This design was run with modified .lib files in place of the original ASAP7 PDK's. Gate delays, capacitances and power were changed (see the excerpt below), so these are not the results of the original ASAP7. The PDK's .lef, .gds and wire RC files are unchanged.

### config.mk
export PLATFORM = asap7
export DESIGN_NAME = axi4_lite_master_seq
export DESIGN_NICKNAME = d
export VERILOG_FILES = /design/src/rtl/axi4_lite_master_seq.sv
export SDC_FILE = /design/constraint.sdc
export NUM_CORES = 1
export LEC_CHECK = 0
export BC_NLDM_LIB_FILES = /design/modified/asap7sc7p5t_AO_RVT_FF_nldm_211120.lib /design/modified/asap7sc7p5t_INVBUF_RVT_FF_nldm_220122.lib /design/modified/asap7sc7p5t_OA_RVT_FF_nldm_211120.lib /design/modified/asap7sc7p5t_SIMPLE_RVT_FF_nldm_211120.lib /design/modified/asap7sc7p5t_SEQ_RVT_FF_nldm_220123.lib
export BUFFER_PORTS_ARGS = -buffer_cell BUFx2_ASAP7_75t_R
export CAP_MARGIN = 20
export CORE_MARGIN = 1
export CORE_UTILIZATION = 25
export CORNER = BC
export CTS_CLUSTER_DIAMETER = 5
export DETAILED_ROUTE_END_ITERATION = 10
export PLACE_DENSITY = 0.57
export REMOVE_ABC_BUFFERS = 1
export SLEW_MARGIN = 20
export SYNTH_ARGS = -nofsm -noshare
export SYNTH_HDL_FRONTEND = slang
export SYNTH_SLANG_ARGS = --single-unit
### constraint.sdc
# times in ps, capacitances in fF
create_clock -name iCLK -period 260 [get_ports iCLK]
set_clock_uncertainty 5 [all_clocks]
set_input_delay 26 -clock iCLK [delete_from_list [all_inputs] [get_ports iCLK]]
set_output_delay 26 -clock iCLK [all_outputs]
set_load 1 [all_outputs]
### src/rtl/axi4_lite_master_seq.sv
// Single-outstanding AXI4-Lite master: command/response port in, one
// AXI4-Lite transaction out, with a watchdog on the B/R response phases.
//
// Ports
//   iCLK, iRST            clock, asynchronous active-low reset
//   cmd_*                 command request (valid/ready), write/addr/wdata/wstrb
//   rsp_*                 response (valid/ready), resp code and read data
//   err_count             saturating count of non-OKAY responses
//   m_AW*/m_W*/m_B*       AXI4-Lite write channels
//   m_AR*/m_R*            AXI4-Lite read channels
module axi4_lite_master_seq #(
    parameter int unsigned TIMEOUT = 64,
    parameter logic [2:0]  PROT    = 3'b000
) (
    input  logic        iCLK,
    input  logic        iRST,

    input  logic        cmd_valid,
    output logic        cmd_ready,
    input  logic        cmd_write,
    input  logic [31:0] cmd_addr,
    input  logic [31:0] cmd_wdata,
    input  logic [3:0]  cmd_wstrb,

    output logic        rsp_valid,
    input  logic        rsp_ready,
    output logic [1:0]  rsp_resp,
    output logic [31:0] rsp_rdata,
    output logic [7:0]  err_count,

    output logic        m_AWVALID,
    input  logic        m_AWREADY,
    output logic [31:0] m_AWADDR,
    output logic [2:0]  m_AWPROT,

    output logic        m_WVALID,
    input  logic        m_WREADY,
    output logic [31:0] m_WDATA,
    output logic [3:0]  m_WSTRB,

    input  logic        m_BVALID,
    output logic        m_BREADY,
    input  logic [1:0]  m_BRESP,

    output logic        m_ARVALID,
    input  logic        m_ARREADY,
    output logic [31:0] m_ARADDR,
    output logic [2:0]  m_ARPROT,

    input  logic        m_RVALID,
    output logic        m_RREADY,
    input  logic [31:0] m_RDATA,
    input  logic [1:0]  m_RRESP
);

    localparam int TW = (TIMEOUT < 2) ? 1 : $clog2(TIMEOUT + 1);

    typedef enum logic [2:0] {
        S_IDLE,
        S_WADDR,
        S_WRESP,
        S_RADDR,
        S_RDATA,
        S_RESP,
        S_DRAIN_B,
        S_DRAIN_R
    } state_t;

    state_t        state_q;
    logic [31:0]   addr_q;
    logic [31:0]   wdata_q;
    logic [3:0]    wstrb_q;
    logic          write_q;
    logic          aw_valid_q;
    logic          w_valid_q;
    logic          ar_valid_q;
    logic          bready_q;
    logic          rready_q;
    logic          rsp_valid_q;
    logic [1:0]    rsp_resp_q;
    logic [31:0]   rsp_rdata_q;
    logic [7:0]    err_count_q;
    logic [TW-1:0] timer_q;
    logic          timed_out_q;

    logic          aw_done;
    logic          w_done;
    logic          waddr_fin;
    logic          resp_hs;
    logic          tmo;
    logic [1:0]    resp_in;
    logic [31:0]   rdata_in;
    logic          err_new;

    assign aw_done   = aw_valid_q & m_AWREADY;
    assign w_done    = w_valid_q & m_WREADY;
    // A channel is finished if it handshakes now or already did earlier.
    assign waddr_fin = (aw_done | ~aw_valid_q) & (w_done | ~w_valid_q);

    always_comb begin
        resp_hs  = 1'b0;
        resp_in  = 2'b00;
        rdata_in = '0;
        if (state_q == S_WRESP) begin
            resp_hs = m_BVALID;
            resp_in = m_BRESP;
        end else if (state_q == S_RDATA) begin
            resp_hs  = m_RVALID;
            resp_in  = m_RRESP;
            rdata_in = m_RDATA;
        end
    end

    // Counter starts at 0 in the first response-phase cycle, so the
    // timeout fires after TIMEOUT+1 cycles without a handshake.
    assign tmo     = (TIMEOUT != 0) && (timer_q == TW'(TIMEOUT));
    assign err_new = resp_hs ? (resp_in != 2'b00) : 1'b1;

    always_ff @(posedge iCLK or negedge iRST) begin
        if (!iRST) begin
            state_q     <= S_IDLE;
            addr_q      <= '0;
            wdata_q     <= '0;
            wstrb_q     <= '0;
            write_q     <= 1'b0;
            aw_valid_q  <= 1'b0;
            w_valid_q   <= 1'b0;
            ar_valid_q  <= 1'b0;
            bready_q    <= 1'b0;
            rready_q    <= 1'b0;
            rsp_valid_q <= 1'b0;
            rsp_resp_q  <= 2'b00;
            rsp_rdata_q <= '0;
            err_count_q <= '0;
            timer_q     <= '0;
            timed_out_q <= 1'b0;
        end else begin
            unique case (state_q)
                S_IDLE: begin
                    if (cmd_valid) begin
                        addr_q  <= cmd_addr;
                        wdata_q <= cmd_wdata;
                        wstrb_q <= cmd_wstrb;
                        write_q <= cmd_write;
                        if (cmd_write) begin
                            state_q    <= S_WADDR;
                            aw_valid_q <= 1'b1;
                            w_valid_q  <= 1'b1;
                        end else begin
                            state_q    <= S_RADDR;
                            ar_valid_q <= 1'b1;
                        end
                    end
                end

                S_WADDR: begin
                    if (aw_done) aw_valid_q <= 1'b0;
                    if (w_done)  w_valid_q  <= 1'b0;
                    if (waddr_fin) begin
                        state_q  <= S_WRESP;
                        bready_q <= 1'b1;
                        timer_q  <= '0;
                    end
                end

                S_RADDR: begin
                    if (m_ARREADY) begin
                        ar_valid_q <= 1'b0;
                        state_q    <= S_RDATA;
                        rready_q   <= 1'b1;
                        timer_q    <= '0;
                    end
                end

                S_WRESP, S_RDATA: begin
                    if (resp_hs) begin
                        rsp_resp_q  <= resp_in;
                        rsp_rdata_q <= rdata_in;
                        timed_out_q <= 1'b0;
                    end else if (tmo) begin
                        rsp_resp_q  <= 2'b11;
                        rsp_rdata_q <= '0;
                        timed_out_q <= 1'b1;
                    end else begin
                        timer_q <= timer_q + 1'b1;
                    end
                    if (resp_hs || tmo) begin
                        state_q     <= S_RESP;
                        rsp_valid_q <= 1'b1;
                        bready_q    <= 1'b0;
                        rready_q    <= 1'b0;
                        if (err_new && (err_count_q != 8'hFF))
                            err_count_q <= err_count_q + 8'd1;
                    end
                end

                S_RESP: begin
                    if (rsp_ready) begin
                        rsp_valid_q <= 1'b0;
                        if (!timed_out_q) begin
                            state_q <= S_IDLE;
                        end else if (write_q) begin
                            state_q  <= S_DRAIN_B;
                            bready_q <= 1'b1;
                        end else begin
                            state_q  <= S_DRAIN_R;
                            rready_q <= 1'b1;
                        end
                    end
                end

                // The slave still owes one beat; swallow it silently.
                S_DRAIN_B: begin
                    if (m_BVALID) begin
                        bready_q    <= 1'b0;
                        timed_out_q <= 1'b0;
                        state_q     <= S_IDLE;
                    end
                end

                S_DRAIN_R: begin
                    if (m_RVALID) begin
                        rready_q    <= 1'b0;
                        timed_out_q <= 1'b0;
                        state_q     <= S_IDLE;
                    end
                end
            endcase
        end
    end

    assign cmd_ready = (state_q == S_IDLE);
    assign rsp_valid = rsp_valid_q;
    assign rsp_resp  = rsp_resp_q;
    assign rsp_rdata = rsp_rdata_q;
    assign err_count = err_count_q;

    assign m_AWVALID = aw_valid_q;
    assign m_AWADDR  = addr_q;
    assign m_AWPROT  = PROT;
    assign m_WVALID  = w_valid_q;
    assign m_WDATA   = wdata_q;
    assign m_WSTRB   = wstrb_q;
    assign m_BREADY  = bready_q;
    assign m_ARVALID = ar_valid_q;
    assign m_ARADDR  = addr_q;
    assign m_ARPROT  = PROT;
    assign m_RREADY  = rready_q;

endmodule

### asap7_excerpts/config.mk
# From asap7/config.mk (excerpt)
# The design's config.mk overrides what is set with ?=.
export DONT_USE_CELLS          = *x1p*_ASAP7* *xp*_ASAP7*
export DONT_USE_CELLS          += SDF* ICG*
export MIN_ROUTING_LAYER       ?= M2
export MIN_CLK_ROUTING_LAYER   ?= M4
export MAX_ROUTING_LAYER       ?= M7
### asap7_excerpts/tech.lef
# From asap7/lef/asap7_tech_1x_201209.lef (excerpt)
LAYER M2
  TYPE ROUTING ;
  DIRECTION HORIZONTAL ;
  WIDTH 0.018 ;
  PITCH 0.045 0.036 ;
END M2
LAYER M3
  TYPE ROUTING ;
  DIRECTION VERTICAL ;
  PITCH 0.036 ;
  WIDTH 0.018 ;
END M3
LAYER M4
  TYPE ROUTING ;
  DIRECTION HORIZONTAL ;
  PITCH 0.048 ;
  WIDTH 0.024 ;
END M4
LAYER M5
  TYPE ROUTING ;
  DIRECTION VERTICAL ;
  PITCH 0.048 ;
  WIDTH 0.024 ;
END M5
LAYER M6
  TYPE ROUTING ;
  DIRECTION HORIZONTAL ;
  PITCH 0.064 ;
  WIDTH 0.032 ;
END M6
LAYER M7
  TYPE ROUTING ;
  DIRECTION VERTICAL ;
  PITCH 0.064 ;
  WIDTH 0.032 ;
  TYPE ROUTING ;
  DIRECTION VERTICAL ;
END M7
# From asap7/lef/asap7sc7p5t_28_R_1x_220121a.lef (excerpt)
SITE asap7sc7p5t
  CLASS CORE ;
  SIZE 0.054 BY 0.270 ;
END asap7sc7p5t
### asap7_excerpts/setRC.tcl
# From asap7/setRC.tcl (excerpt)
# Resistance in kohm and capacitance in fF, per um of wire. Final timing uses extracted values instead.
set_layer_rc -layer M2 -resistance 4.62311E-02 -capacitance 1.84542E-01
set_layer_rc -layer M3 -resistance 3.63251E-02 -capacitance 1.53955E-01
set_layer_rc -layer M4 -resistance 2.03083E-02 -capacitance 1.89434E-01
set_layer_rc -layer M5 -resistance 1.93005E-02 -capacitance 1.71593E-01
set_layer_rc -layer M6 -resistance 1.18619E-02 -capacitance 1.76146E-01
set_layer_rc -layer M7 -resistance 1.25311E-02 -capacitance 1.47030E-01
set_wire_rc -signal -resistance 3.23151E-02 -capacitance 1.73323E-01
set_wire_rc -clock -resistance 5.13971E-02 -capacitance 1.44549E-01
### asap7_excerpts/modified/cells.lib
/* modified .lib (not the original values) */
/* An excerpt, not the whole library; the values are the modified ones that the flow read. It holds,
   for a selection of cell families, the type with the most instances after synthesis (run 1). Some
   cells of the worst setup path after synthesis (run 1) are included. Some of that path's arcs have
   their delay table, with only the index points near the path's slews and loads. Where several
   tables fit an arc's edges, the slowest sets its delay; tables that set no delay on this path are
   left out. Further tables are examples, with their first few index points only. Units and nominal
   conditions, the same in each file, are given once. Everything else is left out. */
/* /design/modified/asap7sc7p5t_AO_RVT_FF_nldm_211120.lib (modified) */
library (asap7sc7p5t_AO_RVT_FF_nldm_211120) {
  delay_model : table_lookup;
  capacitive_load_unit (1,ff);
  leakage_power_unit : "1pW";
  time_unit : "1ps";
  voltage_unit : "1V";
  nom_voltage : 0.77;
  lu_table_template (delay_template_7x7_x1) {
    variable_1 : input_net_transition;
    variable_2 : total_output_net_capacitance;
  }
  power_lut_template (power_template_7x7_x1) {
    variable_1 : input_transition_time;
    variable_2 : total_output_net_capacitance;
  }
  cell (AO21x1_ASAP7_75t_R) {
    area : 0.08748;
    leakage_power () {
      value : 163.21;
    }
    pin (Y) {
      direction : output;
      function : "(A1 * A2) + (B)";
      timing () {
        related_pin : "A1";
        timing_sense : positive_unate;
        timing_type : combinational;
        cell_rise (delay_template_7x7_x1) {
          index_1 ("5, 10, 20");
          index_2 ("0.72, 1.44, 2.88");
          values ( \
            "10.3366, 12.2435, 15.659", \
            "11.0726, 12.9826, 16.3936", \
            "12.2912, 14.2362, 17.6834" \
          );
        }
      }
      internal_power () {
        related_pin : "B";
        when : "(!A1 * !A2)";
        rise_power (power_template_7x7_x1) {
          index_1 ("5, 10");
          index_2 ("0.72, 1.44");
          values ( \
            "0.195564, 0.204764", \
            "0.186174, 0.193744" \
          );
        }
      }
    }
    pin (A1) {
      direction : input;
      capacitance : 0.545607;
      rise_capacitance : 0.545607;
      fall_capacitance : 0.538205;
    }
    pin (A2) {
      direction : input;
      capacitance : 0.558072;
      rise_capacitance : 0.558072;
      fall_capacitance : 0.557921;
    }
    pin (B) {
      direction : input;
      capacitance : 0.558327;
      rise_capacitance : 0.5516;
      fall_capacitance : 0.558327;
    }
  }
}
/* /design/modified/asap7sc7p5t_INVBUF_RVT_FF_nldm_220122.lib (modified) */
library (asap7sc7p5t_INVBUF_RVT_FF_nldm_211120) {
  lu_table_template (delay_template_7x7_x1) {
    variable_1 : input_net_transition;
    variable_2 : total_output_net_capacitance;
  }
  cell (BUFx2_ASAP7_75t_R) {
    area : 0.0729;
    leakage_power () {
      value : 131.338;
    }
    pin (Y) {
      direction : output;
      function : "A";
    }
    pin (A) {
      direction : input;
      capacitance : 0.519338;
      rise_capacitance : 0.519338;
      fall_capacitance : 0.519035;
    }
  }
  cell (BUFx6f_ASAP7_75t_R) {
    area : 0.1458;
    pin (Y) {
      direction : output;
      function : "A";
      timing () {
        related_pin : "A";
        timing_sense : positive_unate;
        timing_type : combinational;
        cell_fall (delay_template_7x7_x1) {
          index_1 ("10, 20");
          index_2 ("2.88, 5.76");
          values ( \
            "15.2362, 17.0819", \
            "18.7423, 20.6166" \
          );
        }
      }
    }
    pin (A) {
      direction : input;
      capacitance : 1.19984;
      rise_capacitance : 1.19984;
      fall_capacitance : 1.19666;
    }
  }
  cell (INVx1_ASAP7_75t_R) {
    area : 0.04374;
    leakage_power () {
      value : 36.8563;
    }
    pin (Y) {
      direction : output;
      function : "!A";
      timing () {
        related_pin : "A";
        timing_sense : negative_unate;
        timing_type : combinational;
        cell_rise (delay_template_7x7_x1) {
          index_1 ("5, 10");
          index_2 ("0.72, 1.44");
          values ( \
            "4.01549, 5.54232", \
            "5.15819, 6.84248" \
          );
        }
      }
    }
    pin (A) {
      direction : input;
      capacitance : 0.581159;
      rise_capacitance : 0.581126;
      fall_capacitance : 0.581159;
    }
  }
}
/* /design/modified/asap7sc7p5t_OA_RVT_FF_nldm_211120.lib (modified) */
library (asap7sc7p5t_OA_RVT_FF_nldm_211120) {
  lu_table_template (delay_template_7x7_x1) {
    variable_1 : input_net_transition;
    variable_2 : total_output_net_capacitance;
  }
  cell (OA211x2_ASAP7_75t_R) {
    area : 0.11664;
    pin (Y) {
      direction : output;
      function : "(A1 * B * C) + (A2 * B * C)";
      timing () {
        related_pin : "B";
        timing_sense : positive_unate;
        timing_type : combinational;
        when : "(A1 * A2 * C)";
        cell_fall (delay_template_7x7_x1) {
          index_1 ("5, 10, 20");
          index_2 ("1.44, 2.88");
          values ( \
            "35.2878, 39.2607", \
            "37.4732, 41.4415", \
            "41.7894, 45.7634" \
          );
        }
      }
    }
    pin (A1) {
      direction : input;
      capacitance : 0.384228;
      rise_capacitance : 0.381014;
      fall_capacitance : 0.384228;
    }
    pin (A2) {
      direction : input;
      capacitance : 0.404997;
      rise_capacitance : 0.404748;
      fall_capacitance : 0.404997;
    }
    pin (B) {
      direction : input;
      capacitance : 0.310282;
      rise_capacitance : 0.310282;
      fall_capacitance : 0.305507;
    }
    pin (C) {
      direction : input;
      capacitance : 0.317555;
      rise_capacitance : 0.317555;
      fall_capacitance : 0.311791;
    }
  }
  cell (OA21x2_ASAP7_75t_R) {
    area : 0.10206;
    leakage_power () {
      value : 111.289;
    }
    pin (Y) {
      direction : output;
      function : "(A1 * B) + (A2 * B)";
    }
    pin (A1) {
      direction : input;
      capacitance : 0.439033;
      rise_capacitance : 0.433185;
      fall_capacitance : 0.439033;
    }
    pin (A2) {
      direction : input;
      capacitance : 0.460428;
      rise_capacitance : 0.460428;
      fall_capacitance : 0.460379;
    }
    pin (B) {
      direction : input;
      capacitance : 0.451788;
      rise_capacitance : 0.451788;
      fall_capacitance : 0.446769;
    }
  }
}
/* /design/modified/asap7sc7p5t_SIMPLE_RVT_FF_nldm_211120.lib (modified) */
library (asap7sc7p5t_SIMPLE_RVT_FF_nldm_250407) {
  lu_table_template (delay_template_7x7) {
    variable_1 : input_net_transition;
    variable_2 : total_output_net_capacitance;
  }
  power_lut_template (power_template_7x7) {
    variable_1 : input_transition_time;
    variable_2 : total_output_net_capacitance;
  }
  cell (AND3x1_ASAP7_75t_R) {
    area : 0.08748;
    cell_leakage_power : 83.1822;
    leakage_power () {
      value : 83.1822;
    }
    pin (Y) {
      direction : output;
      function : "(A * B * C)";
      internal_power () {
        related_pin : "C";
        rise_power (power_template_7x7) {
          index_1 ("5, 10");
          index_2 ("0.72, 1.44");
          values ( \
            "0.496111, 0.509584", \
            "0.481482, 0.49481" \
          );
        }
      }
    }
    pin (A) {
      direction : input;
      capacitance : 0.496525;
      rise_capacitance : 0.495841;
      fall_capacitance : 0.496525;
    }
    pin (B) {
      direction : input;
      capacitance : 0.46546;
      rise_capacitance : 0.46546;
      fall_capacitance : 0.45697;
    }
    pin (C) {
      direction : input;
      capacitance : 0.490517;
      rise_capacitance : 0.490517;
      fall_capacitance : 0.481443;
    }
  }
  cell (AND3x2_ASAP7_75t_R) {
    area : 0.10206;
    pin (Y) {
      direction : output;
      function : "(A * B * C)";
      timing () {
        related_pin : "C";
        timing_sense : positive_unate;
        timing_type : combinational;
        cell_fall (delay_template_7x7) {
          index_1 ("5, 10");
          index_2 ("1.44, 2.88");
          values ( \
            "10.113, 11.7607", \
            "11.4334, 13.0817" \
          );
        }
      }
    }
    pin (A) {
      direction : input;
      capacitance : 0.497136;
      rise_capacitance : 0.496481;
      fall_capacitance : 0.497136;
    }
    pin (B) {
      direction : input;
      capacitance : 0.465375;
      rise_capacitance : 0.465375;
      fall_capacitance : 0.457026;
    }
    pin (C) {
      direction : input;
      capacitance : 0.490594;
      rise_capacitance : 0.490594;
      fall_capacitance : 0.481594;
    }
  }
  cell (NAND2x1_ASAP7_75t_R) {
    area : 0.08748;
    cell_leakage_power : 103.692;
    leakage_power () {
      value : 103.692;
    }
    pin (Y) {
      direction : output;
      function : "(!A) + (!B)";
      timing () {
        related_pin : "A";
        timing_sense : negative_unate;
        timing_type : combinational;
        cell_rise (delay_template_7x7) {
          index_1 ("5, 10");
          index_2 ("0.72, 1.44");
          values ( \
            "5.73866, 7.22033", \
            "6.95155, 8.44207" \
          );
        }
      }
    }
    pin (A) {
      direction : input;
      capacitance : 0.971082;
      rise_capacitance : 0.971082;
      fall_capacitance : 0.940779;
    }
    pin (B) {
      direction : input;
      capacitance : 0.972495;
      rise_capacitance : 0.971046;
      fall_capacitance : 0.972495;
    }
  }
  cell (NOR2x1_ASAP7_75t_R) {
    area : 0.08748;
    cell_leakage_power : 88.9934;
    leakage_power () {
      value : 88.9934;
    }
    pin (Y) {
      direction : output;
      function : "(!A * !B)";
      timing () {
        related_pin : "A";
        timing_sense : negative_unate;
        timing_type : combinational;
        cell_rise (delay_template_7x7) {
          index_1 ("5, 10");
          index_2 ("0.72, 1.44");
          values ( \
            "6.52121, 8.33682", \
            "7.69256, 9.56612" \
          );
        }
      }
    }
    pin (A) {
      direction : input;
      capacitance : 0.936918;
      rise_capacitance : 0.905365;
      fall_capacitance : 0.936918;
    }
    pin (B) {
      direction : input;
      capacitance : 0.949603;
      rise_capacitance : 0.949603;
      fall_capacitance : 0.947918;
    }
  }
  cell (OR3x1_ASAP7_75t_R) {
    area : 0.08748;
    cell_leakage_power : 147.07;
    leakage_power () {
      value : 147.07;
    }
    pin (Y) {
      direction : output;
      function : "(A) + (B) + (C)";
      timing () {
        related_pin : "C";
        timing_sense : positive_unate;
        timing_type : combinational;
        cell_fall (delay_template_7x7) {
          index_1 ("5, 10, 20");
          index_2 ("0.72, 1.44, 2.88");
          values ( \
            "27.4499, 31.0181, 36.9386", \
            "28.6792, 32.2461, 38.165", \
            "31.0459, 34.5964, 40.5181" \
          );
        }
      }
    }
    pin (A) {
      direction : input;
      capacitance : 0.653695;
      rise_capacitance : 0.653695;
      fall_capacitance : 0.652467;
    }
    pin (B) {
      direction : input;
      capacitance : 0.613187;
      rise_capacitance : 0.60146;
      fall_capacitance : 0.613187;
    }
    pin (C) {
      direction : input;
      capacitance : 0.646268;
      rise_capacitance : 0.633163;
      fall_capacitance : 0.646268;
    }
  }
  cell (TIEHIx1_ASAP7_75t_R) {
    area : 0.04374;
    cell_leakage_power : 1.41835;
    leakage_power () {
      value : 1.41835;
    }
    pin (H) {
      direction : output;
      function : "1";
    }
  }
  cell (XNOR2x1_ASAP7_75t_R) {
    area : 0.17496;
    cell_leakage_power : 148.941;
    leakage_power () {
      value : 148.941;
    }
    pin (Y) {
      direction : output;
      function : "(A * B) + (!A * !B)";
      timing () {
        related_pin : "B";
        timing_sense : non_unate;
        timing_type : combinational;
        cell_rise (delay_template_7x7) {
          index_1 ("5, 10, 20");
          index_2 ("0.72, 1.44");
          values ( \
            "6.89039, 8.67553", \
            "8.00169, 9.77592", \
            "9.64408, 11.7152" \
          );
        }
      }
    }
    pin (A) {
      direction : input;
      capacitance : 1.6476;
      rise_capacitance : 1.60385;
      fall_capacitance : 1.6476;
    }
    pin (B) {
      direction : input;
      capacitance : 1.66526;
      rise_capacitance : 1.65125;
      fall_capacitance : 1.66526;
    }
  }
}
/* /design/modified/asap7sc7p5t_SEQ_RVT_FF_nldm_220123.lib (modified) */
library (asap7sc7p5t_SEQ_RVT_FF_nldm_220123) {
  lu_table_template (delay_template_7x7) {
    variable_1 : input_net_transition;
    variable_2 : total_output_net_capacitance;
  }
  power_lut_template (passive_power_template_7x1) {
    variable_1 : input_transition_time;
  }
  cell (DFFASRHQNx1_ASAP7_75t_R) {
    area : 0.37908;
    leakage_power () {
      value : 303.167;
    }
    pin (QN) {
      direction : output;
      function : "IQN";
      timing () {
        related_pin : "CLK";
        timing_sense : non_unate;
        timing_type : rising_edge;
        cell_fall (delay_template_7x7) {
          index_1 ("5, 10, 20");
          index_2 ("1.44, 2.88, 5.76");
          values ( \
            "32.757, 37.8728, 45.6758", \
            "34.0021, 39.1185, 46.9192", \
            "36.2669, 41.3903, 49.1913" \
          );
        }
      }
    }
    pin (CLK) {
      direction : input;
      capacitance : 0.407553;
      rise_capacitance : 0.407553;
      fall_capacitance : 0.407396;
      internal_power () {
        when : "(!D * !RESETN * !SETN * !QN)";
        rise_power (passive_power_template_7x1) {
          index_1 ("5, 10, 20");
          values ( \
            "0.29436, 0.290101, 0.285975" \
          );
        }
      }
    }
    pin (D) {
      direction : input;
      capacitance : 0.504977;
      rise_capacitance : 0.504977;
      fall_capacitance : 0.502614;
    }
    pin (RESETN) {
      direction : input;
      capacitance : 0.650356;
      rise_capacitance : 0.650356;
      fall_capacitance : 0.648245;
    }
    pin (SETN) {
      direction : input;
      capacitance : 0.943213;
      rise_capacitance : 0.941309;
      fall_capacitance : 0.943213;
    }
    ff (IQN,IQNN) {
      clear : "!SETN";
      clocked_on : "CLK";
      next_state : "!D";
      preset : "!RESETN";
    }
  }
}
Results with the modified .lib:
After elaboration in Yosys (flattened, before gate mapping)
Index checks and enable logic that the tools add are counted.
{ "word_totals": {"input_bits": 114, "word_cells": 132, "out_inout_bits": 155, "reg_bits": 128} }
{ "classes": {"add_sub_neg": 2, "n_reduce_logical": 25, "muxes": 56, "bitwise": 7, "n_eq_ne": 26} }
{ "ops": {"columns": ["op", "n"], "rows": [
  ["$mux W32", 4],
  ["$ne A2 B2 Y1 const B", 15],
  ["$mux W7", 4],
  ["$mux W1", 26],
  ["$mux W3", 8],
  ["$pmux W3 S7", 1],
  ["$pmux W7 S3", 1],
  ["$reduce_and A7 Y1", 3],
  ["$reduce_and A4 Y1", 4],
  ["$eq A3 B3 Y1 const B", 4],
  ["$mux W2", 5],
  ["$reduce_bool A2 Y1", 5],
  ["$add A8 B1 Y8 const B", 1],
  ["$ne A8 B8 Y1 const B", 1],
  ["$pmux W1 S2", 4],
  ["$pmux W1 S4", 2],
  ["$reduce_bool A4 Y1", 2],
  ["$add A7 B1 Y7 const B", 1],
  ["$eq A7 B7 Y1 const B", 1],
  ["$eq A3 B2 Y1 const B", 2],
  ["$reduce_and A3 Y1", 2],
  ["$reduce_bool A3 Y1", 2],
  ["$reduce_and A5 Y1", 1],
  ["$reduce_and A2 Y1", 2],
  ["other kinds (11)", 15]
]} }

Longest topological paths before layout
Gate-level depths: netlist (run 1).
{ "depth": {"word_depth": 7, "ltp_mapped": 9, "mapped_depth_nobuf": 6} }

Worst setup path after synthesis (run 1)
OpenSTA, ideal clock, no wires.
{ "synth_timing": {"kind": "register to register", "startpoint": "register err_count_q[3], in the netlist err_count[3]", "endpoint": "register err_count_q[5], in the netlist err_count[5]", "arrival_ps": 213.0, "t_required_ps": 242.7, "path_stages_with_launch": 8, "path_slack_ps": 29.8, "n_path_buf": 1, "setup_ps": 12.3, "synth_period_minus_slack_ps": 230.2, "path_cell_list": "DFFASRHQNx1 -> OR4x1 -> OR3x1 -> OR3x1 -> OA211x2 -> BUFx6f -> AND3x2 -> XNOR2x1"} }
{ "synth_via": {"elab_chain_cells": 3, "word_cells_on_any_way": 4, "classes_between": "add/sub (1); eq/ne (1); reduce/logical (2)"} }
{ "synth_lines": {"columns": ["element", "line_no", "rtl"], "rows": [
  ["from (decl)", "82", "logic [7:0] err_count_q;"],
  ["from (signal assigned)", "193", "err_count_q <= err_count_q + 8'd1;"],
  ["parallel branches: the longest is 3 deep, another holds $add A8 B1 Y8", null, null]
]} }
Parallel ways; which one is timed is not known.
A chain may end at the register's enable or synchronous reset.

Worst setup path in the final report (run 1)
{ "layout_timing": {"startpoint": "register state_q[1]", "endpoint": "output cmd_ready"} }
{ "layout_via": {"elab_chain_cells": 1} }
{ "layout_lines": {"columns": ["element", "line_no", "rtl"], "rows": [
  ["from (decl)", "69", "state_t state_q;"],
  ["from (signal assigned)", "121", "state_q <= S_IDLE;"],
  ["from (signal assigned)", "146", "state_q <= S_WADDR;"],
  ["from (signal assigned)", "150", "state_q <= S_RADDR;"],
  ["$logic_not A3 Y1", "232", "assign cmd_ready = (state_q == S_IDLE);"],
  ["to (decl)", "19", "output logic cmd_ready,"]
]} }
No other way between the ends.

Cells and area after synthesis (run 1), for the excerpt's cell types
{ "synth_cell_usage": {"columns": ["lib_cell", "n", "area_um2"], "rows": [
  ["INVx1", 133, 5.817],
  ["DFFASRHQNx1", 128, 48.522],
  ["AO21x1", 85, 7.436],
  ["AND3x1", 78, 6.823],
  ["BUFx2", 74, 5.395],
  ["OA21x2", 18, 1.837],
  ["NOR2x1", 16, 1.400],
  ["NAND2x1", 15, 1.312],
  ["OR3x1", 13, 1.137],
  ["OA211x2", 6, 0.700],
  ["XNOR2x1", 3, 0.525],
  ["BUFx6f", 1, 0.146],
  ["AND3x2", 1, 0.102],
  ["TIEHIx1", 1, 0.044],
  ["types not in the excerpt (24)", 85, 10.483],
  ["all cells", 657, 91.679]
]} }

Slew, load and delay along the worst setup path after synthesis (run 1)
OpenSTA, ideal clock, no wires.
{ "synth_launch": {"kind": "register to register", "launch_clock_arrival_ps": 0.0} }
{ "synth_path_arcs": {"columns": ["lib_cell", "pins", "edge_in_out", "in_slew_ps", "fanout", "load_cap_fF", "cell_delay_ps", "out_arrival_ps"], "rows": [
  ["DFFASRHQNx1", "CLK -> QN", "rise -> fall", 0.0, 3, 2.86, 36.6, 36.6],
  ["OR4x1", "D -> Y", "fall -> fall", 21.7, 2, 1.23, 41.7, 78.3],
  ["OR3x1", "C -> Y", "fall -> fall", 17.6, 2, 1.23, 33.0, 111.3],
  ["OR3x1", "C -> Y", "fall -> fall", 15.6, 1, 0.31, 28.0, 139.2],
  ["OA211x2", "B -> Y", "fall -> fall", 9.3, 1, 1.20, 36.5, 175.7],
  ["BUFx6f", "A -> Y", "fall -> fall", 14.7, 6, 4.61, 18.0, 193.7],
  ["AND3x2", "C -> Y", "fall -> fall", 8.6, 2, 2.60, 12.4, 206.1],
  ["XNOR2x1", "B -> Y", "fall -> rise", 7.2, 1, 0.50, 6.9, 213.0]
]} }
{ "synth_path_end": {"arrival_ps": 213.0, "t_required_ps": 242.7, "path_slack_ps": 29.8} }

Results with the modified .lib:
==> results of run 1 <==
-- critical path: cells and delay by family, from the launching register on --
kind | cells | cell delay [ps]
flip-flops | 1 | 37
AND/OR/NAND/NOR | 1 | 24
buffers and inverters | 3 | 69
-- registers in the layout, summed over array words and instances, names as in the netlist --
name and cells:
err_count 8, m_RREADY 1, timed_out_q 1, rsp_resp 2, m_AWVALID 1, rsp_valid 1, timer_q 7, m_ARADDR 32
m_WSTRB 4, m_ARVALID 1, write_q 1, state_q 3, m_WVALID 1, rsp_rdata 32, m_WDATA 32, m_BREADY 1
-- power breakdown --
group,switching [uW],total [uW],internal (uW)
registers,122,1200,1080
clock network,278,901,623
logic,1020,2520,1500
-- layout make-up --
cell class	instances	area (um2)	area share
repair buffers	605	44.86	0.3064
inverters	134	5.876	0.04013
tie cells	134	5.861	0.04003
clock inverters	4	0.3353	0.002290
well taps	140	4.082	0.02788
flip-flops and latches	128	48.52	0.3314
clock buffers	28	5.584	0.03814
multi-input cells	315	31.30	0.2138
-- worst min path at each step --
| stage | cells past startpoint | from | slack (ps) | end |
|---|---|---|---|---|
| 2_1_floorplan | 0 | iRST | 7 | err_count[0] |
| 3_3_place_gp | 1 | err_count[2] | 29 | err_count[2] |
| 3_5_place_dp | 1 | err_count[3] | 29 | err_count[3] |
| 4_1_cts | 3 | cmd_addr[11] | -32 | m_ARADDR[11] |
| 5_1_grt | 5 | m_RDATA[7] | 0.4 | rsp_rdata[7] |
| 6_report | 4 | iRST | 4 | m_WDATA[26] |
-- timing repair --
action,in CTS,in global routing
hold endpoints to repair,144,33
cloned,0,0
setup buffers,3,0
endpoints found under the setup margin,1,1
hold buffers,236,85
resized for setup,2,3
-- synth_stat cells, types with 2 or more instances --
| cell | n |
|---|---|
| AO21x1 | 85 |
| AO22x1 | 34 |
| OR4x1 | 2 |
| BUFx3 | 2 |
| NAND2x1 | 15 |
| OA211x2 | 6 |
| DFFASRHQNx1 | 128 |
| OA21x2 | 18 |
| AOI211x1 | 2 |
| NOR2x1 | 16 |
| OR4x2 | 2 |
| OR2x2 | 5 |
| OAI21x1 | 5 |
| AOI21x1 | 6 |
| OR3x1 | 13 |
| AND4x2 | 3 |
| AND2x2 | 5 |
| AND2x4 | 2 |
| XNOR2x1 | 3 |
| AND3x1 | 78 |
| INVx1 | 133 |
| AND4x1 | 5 |
| BUFx2 | 74 |
-- cells in the final DEF, fill, tap and decap left out, types with 2 or more instances in the layout --
master,count
BUFx10,16
TIELOx1,6
XNOR2x1,3
TIEHIx1,128
AO22x1,34
NAND2x1,15
AND2x2,5
OR3x1,13
OR2x2,5
BUFx2,585
BUFx4f,2
OR4x2,2
OA21x2,18
AND2x4,2
AND3x1,78
AO21x1,85
AND4x1,5
AND4x2,3
BUFx6f,3
DFFASRHQNx1,128
BUFx12,3
INVx4,3
NOR2x1,16
AOI211x1,2
OR4x1,2
AOI21x1,6
BUFx8,2
INVx1,133
OA211x2,6
BUFx3,18
BUFx24,2
OAI21x1,5
-- per-stage QoR --
stage	util	setup TNS (ps)	setup WS (ps)	instance area, um2	std cells
6_report	0.4053	0	11.56	146.4	1488
5_1_grt	0.4053	0	4.104	146.4	1488
4_1_cts	0.3879	0	8.286	140.1	1403
3_3_place_gp	0.3229	0	26.66	116.7	1132
2_1_floorplan	-	-3189	-87.74	91.56	711
3_5_place_dp	0.3229	0	26.01	116.7	1132
-- routing by layer --
layer  part of all wire  vias to the layer above  track usage
M3                 0.46                      572       0.1343
M6                    0                        0            0
M7                    0                        -            0
M1                    -                     3315            -
M5                0.047                        0      0.02526
M2                 0.39                     4655       0.1655
M4                0.098                      144      0.02780
-- kinds of logic after synthesis --
| family | synth area share |
|---|---|
| xor gates and xnor gates | 0.009224 |
| and+or+nand+nor | 0.1457 |
| DFF | 0.5293 |
| AOI/OAI and AO/OA | 0.1865 |
| buffers and inverters | 0.1283 |
| other | 0.0009542 |
==> impl_metrics.json, run 1 <==
{
  "final.min_clock_period_ps": 248.4,
  "worst_path_max_delay_cell": "DFFASRHQNx1",
  "post-route-drc-count": 0,
  "wire_per_inst_um": 1.824,
  "routed_wl_mm": 2.714,
  "clkTransAtPathRegs_ps": 13,
  "netlist_area_um2": 91.68,
  "clock_latency_ps": 69,
  "drt_iter0_markers": 173,
  "clock_buffer_count_from_cts": 17,
  "via_count": 8686,
  "drt-m2-wl_mm": 1.057,
  "floorplan.die.width_um": 21.15,
  "crit_path_end": "cmd_ready",
  "route.m4.wl_um": 267,
  "cp_max_fo": 50,
  "overflow": 0,
  "clock_sinks": 128,
  "placeableCoreArea_um2": 361.3,
  "maxCapViolCount": 0,
  "relSlewSlack": 0.5545,
  "mapped_cells": 657,
  "cp_cell_sequence": "BUFx4f -> AND3x1 -> BUFx12f -> BUFx3",
  "synth.top_cell.area_share": 0.5293,
  "ys_seq_area_frac": 0.5293,
  "die-area_um2": 447.3,
  "irDropWorstVdd_uv": 8597,
  "cells_taking_the_most_area_after_synthesis": "DFFASRHQNx1 53%, AO21x1 8.1%, AND3x1 7.4%",
  "cellPowerDensity_mw_per_mm2": 31540,
  "i_o_pin_count": 269,
  "wire_length_of_the_first_global_routing_pass_mm": 4.082,
  "cts_root_buf": "BUFx4",
  "finalHoldWorstSlack_ps": 4.431,
  "grt_setup_unrepaired": "no",
  "crit_start": "state_q[1]",
  "avgViaCountPerCell": 5.837,
  "timing.critical_path.arrival_ps": 217,
  "die_y_um": 21.15,
  "worstReg2RegEnd": "err_count[5]",
  "port_buffers": 262,
  "worstSetupEndpointType": "output pin",
  "total_leakage_power_uw": 0.1099,
  "synthesis.area_per_instance_um2": 0.1395,
  "globalRouteTotalUtil": 0.07165,
  "hold_class": "input port to asynchronous set/reset pin",
  "finalMaxSlewViolations": 0,
  "m3_wirelength_mm": 1.260,
  "yosys.area.top_type": "DFFASRHQNx1",
  "async_reset_ff_frac": 1.000,
  "synth_cell_types": 38,
  "crit_required_ps": 229,
  "n_fill_cell": 1826,
  "post_synth_top_flop": "DFFASRHQNx1",
  "first_global_vias": 7872,
  "critPathMaxStageDelay_ps": 37,
  "fmaxAchievable_ghz": 4.025,
  "ys.warnings.count": 1,
  "area_delta_synth_final_pct": 59.72,
  "path_class": "register to output pin",
  "post_route_cells_drive_above_1_share": 0.5082,
  "initial_core_util": 0.2538,
  "iteration_count_of_the_initial_detailed_routing_pass": 5,
  "ctsHtreeMaxLevel": 4,
  "detailed_place_hpwl_mm": 1.815,
  "reg2reg_from": "err_count[2]",
  "worst_r2r_path_depth": 6,
  "max-clock-path-buffers": 2,
  "setup_violators_final": 0,
  "report.power.total_uw": 4618,
  "final_count_of_hold_timing_violations": 0,
  "detail_route_antenna_nets": 0,
  "synth.ff_latch_count": 128,
  "worstMarginPinSlew_ps": 142.5,
  "grt_max_degree": 59,
  "fin_crit_sh": 0.9555,
  "fin_nets": 1449,
  "tritoncts": "built",
  "antenna_cells": 0,
  "run_status": "finished, final reports clean",
  "globalplace.congestion": 0.5427,
  "critical_path_startpoint_category": "register",
  "core.rowCount": 70,
  "rrSetupSlack_ps": 21
}
(Power assumes the default switching activity.)
==> run 2, diff against run 1 <==
==> constraint.sdc (replaced) <==
# times in ps, capacitances in fF
create_clock -name iCLK -period 310 [get_ports iCLK]
set_clock_uncertainty 5 [all_clocks]
set_input_delay 46.5 -clock iCLK [delete_from_list [all_inputs] [get_ports iCLK]]
set_output_delay 46.5 -clock iCLK [all_outputs]
set_load 1 [all_outputs]
Results with the modified .lib:
==> run 2 against run 1 <==
  * Flip-flop and latch count did not move
  * Critical endpoint unchanged
  * Largest cell class unchanged
  * Wire length shrank 6.3%
  * Total power shrank 20%
  * Via count shrank 8.7%
==> impl_metrics.json, run 2 (same netlist as run 1, synthesis figures left out) <==
{
  "run_status": "finished, final reports clean",
  "number_of_logic_stages_on_the_critical_path_including_buffering": 3,
  "i_o_pin_count": 269,
  "routed_wl_mm": 2.544,
  "globalplace.congestion": 0.5473,
  "maxCapViolCount": 0,
  "ctsHtreeMaxLevel": 4,
  "worstPathBufferInverterCount": 2,
  "clock_sinks": 128,
  "port_buffers": 262,
  "initial_core_util": 0.2538,
  "relSlewSlack": 0.4195,
  "avgViaCountPerCell": 6.028,
  "total_leakage_power_uw": 0.09660,
  "drt_iter0_markers": 128,
  "iteration_count_of_the_initial_detailed_routing_pass": 4,
  "via_count": 7933,
  "tritoncts": "built",
  "crit_start": "state_q[0]",
  "layout_commonest_cell": "BUFx2",
  "report.power.total_uw": 3689,
  "detail_route_antenna_nets": 0,
  "fin_crit_sh": 0.8387,
  "timing.critical_path.arrival_ps": 208,
  "die-area_um2": 447.3,
  "die_y_um": 21.15,
  "floorplan.die.width_um": 21.15,
  "fmaxAchievable_ghz": 3.846,
  "worstMarginPinSlew_ps": 185.8,
  "final.min_clock_period_ps": 260.0,
  "core.rowCount": 70,
  "worstReg2RegEnd": "err_count[3]",
  "critical_path_startpoint_category": "register",
  "grt_max_degree": 69,
  "rrSetupSlack_ps": 66,
  "globalRouteTotalUtil": 0.06904,
  "antenna_cells": 0,
  "final_count_of_hold_timing_violations": 0,
  "clock_buffer_count_from_cts": 17,
  "clkTransAtPathRegs_ps": 13,
  "path_class": "register to output pin",
  "setup_violators_final": 0,
  "overflow": 0,
  "finalHoldWorstSlack_ps": 4.885,
  "irDropWorstVdd_uv": 6388,
  "detailed_place_hpwl_mm": 1.795,
  "route.m4.wl_um": 243,
  "fin_nets": 1277,
  "area_delta_synth_final_pct": 46.14,
  "hold_class": "input port to asynchronous set/reset pin",
  "placeableCoreArea_um2": 361.3,
  "layout_common_cells": "417 x BUFx2, 133 x INVx1, 128 x DFFASRHQNx1, 128 x TIEHIx1, 85 x AO21x1",
  "finalMaxSlewViolations": 0,
  "crit_required_ps": 259,
  "drt-m2-wl_mm": 1.024,
  "clock_latency_ps": 71,
  "worst_r2r_path_depth": 6,
  "crit_path_end": "cmd_ready",
  "reg2reg_from": "state_q[0]",
  "wire_per_inst_um": 1.933,
  "postCtsSetupRepairBufs": 0,
  "m3_wirelength_mm": 1.158,
  "grt_setup_unrepaired": "no",
  "worstSetupEndpointType": "output pin",
  "wire_length_of_the_first_global_routing_pass_mm": 3.917,
  "cpLargestDelayFamily": "flip-flops",
  "critPathMaxStageDelay_ps": 54,
  "worst_path_max_delay_cell": "DFFASRHQNx1",
  "cp_max_fo": 20,
  "post_route_cells_drive_above_1_share": 0.4362,
  "max-clock-path-buffers": 2,
  "cellPowerDensity_mw_per_mm2": 27530,
  "first_global_vias": 7267,
  "cts_root_buf": "BUFx4",
  "cts.repair.resized": 0,
  "cp_cell_sequence": "BUFx6f -> AND3x1 -> BUFx2",
  "post-route-drc-count": 0
}
-- run 2: changes by cell type in the layout (fill, tap and decap cells not counted), sizes merged --
cell	delta
INV	+3
BUF	-175
-- run 2: how the worst min path moves through the flow --
| stage | endpoint | slack (ps) | depth (start not counted) |
|---|---|---|---|
| 6_report | m_WDATA[0] | 5 | 2 |
| 5_1_grt | m_ARADDR[18] | 0.06 | 4 |
| 4_1_cts | m_WDATA[14] | 0.03 | 4 |
| 3_3_place_gp | err_count[2] | 29 | 1 |
| 3_5_place_dp | err_count[2] | 30 | 1 |
| 2_1_floorplan | err_count[5] | 27 | 1 |
-- run 2: final cells by class --
class,count,area [um2]
repair buffers,433,31.97
flip-flops and latches,128,48.52
fillers,1748,227.3
well taps,140,4.082
inverters,134,5.876
clock buffers,25,5.788
multi-input cells,315,31.30
clock inverters,7,0.5686
tie cells,134,5.861
-- run 2: report_power, final --
group	switching, uW	internal [uW]	leakage (uW)
combinational	790	1080	0.0643
sequential	113	904	0.0234
clock	243	562	0.00898
-- run 2: layer usage --
metal	GRT usage	part of all wire	vias to the layer above
M1	-	-	2971
M2	0.1631	0.40	4285
M3	0.1274	0.46	528
M4	0.02702	0.096	149
M5	0.02285	0.046	0
M6	0	0	0
M7	0	0	-
-- run 2: repair_timing --
| item | in CTS | in global routing |
|---|---|---|
| endpoints found under the hold margin | 101 | 16 |
| hold buffers | 141 | 15 |
| setup endpoints to repair | 0 | 0 |
-- run 2: per-stage QoR --
stage / utilization / cell area (um2) / setup slack (ps) / setup TNS [ps] / instances
finish: 0.3708 / 134.0 / 50.01 / 0 / 1316
global placement: 0.3218 / 116.2 / 71.61 / 0 / 1128
CTS: 0.3678 / 132.9 / 49.20 / 0 / 1301
global route: 0.3708 / 134.0 / 38.63 / 0 / 1316
floorplan: - / 91.56 / -37.74 / -65.07 / 711
detailed placement: 0.3218 / 116.2 / 69.64 / 0 / 1128
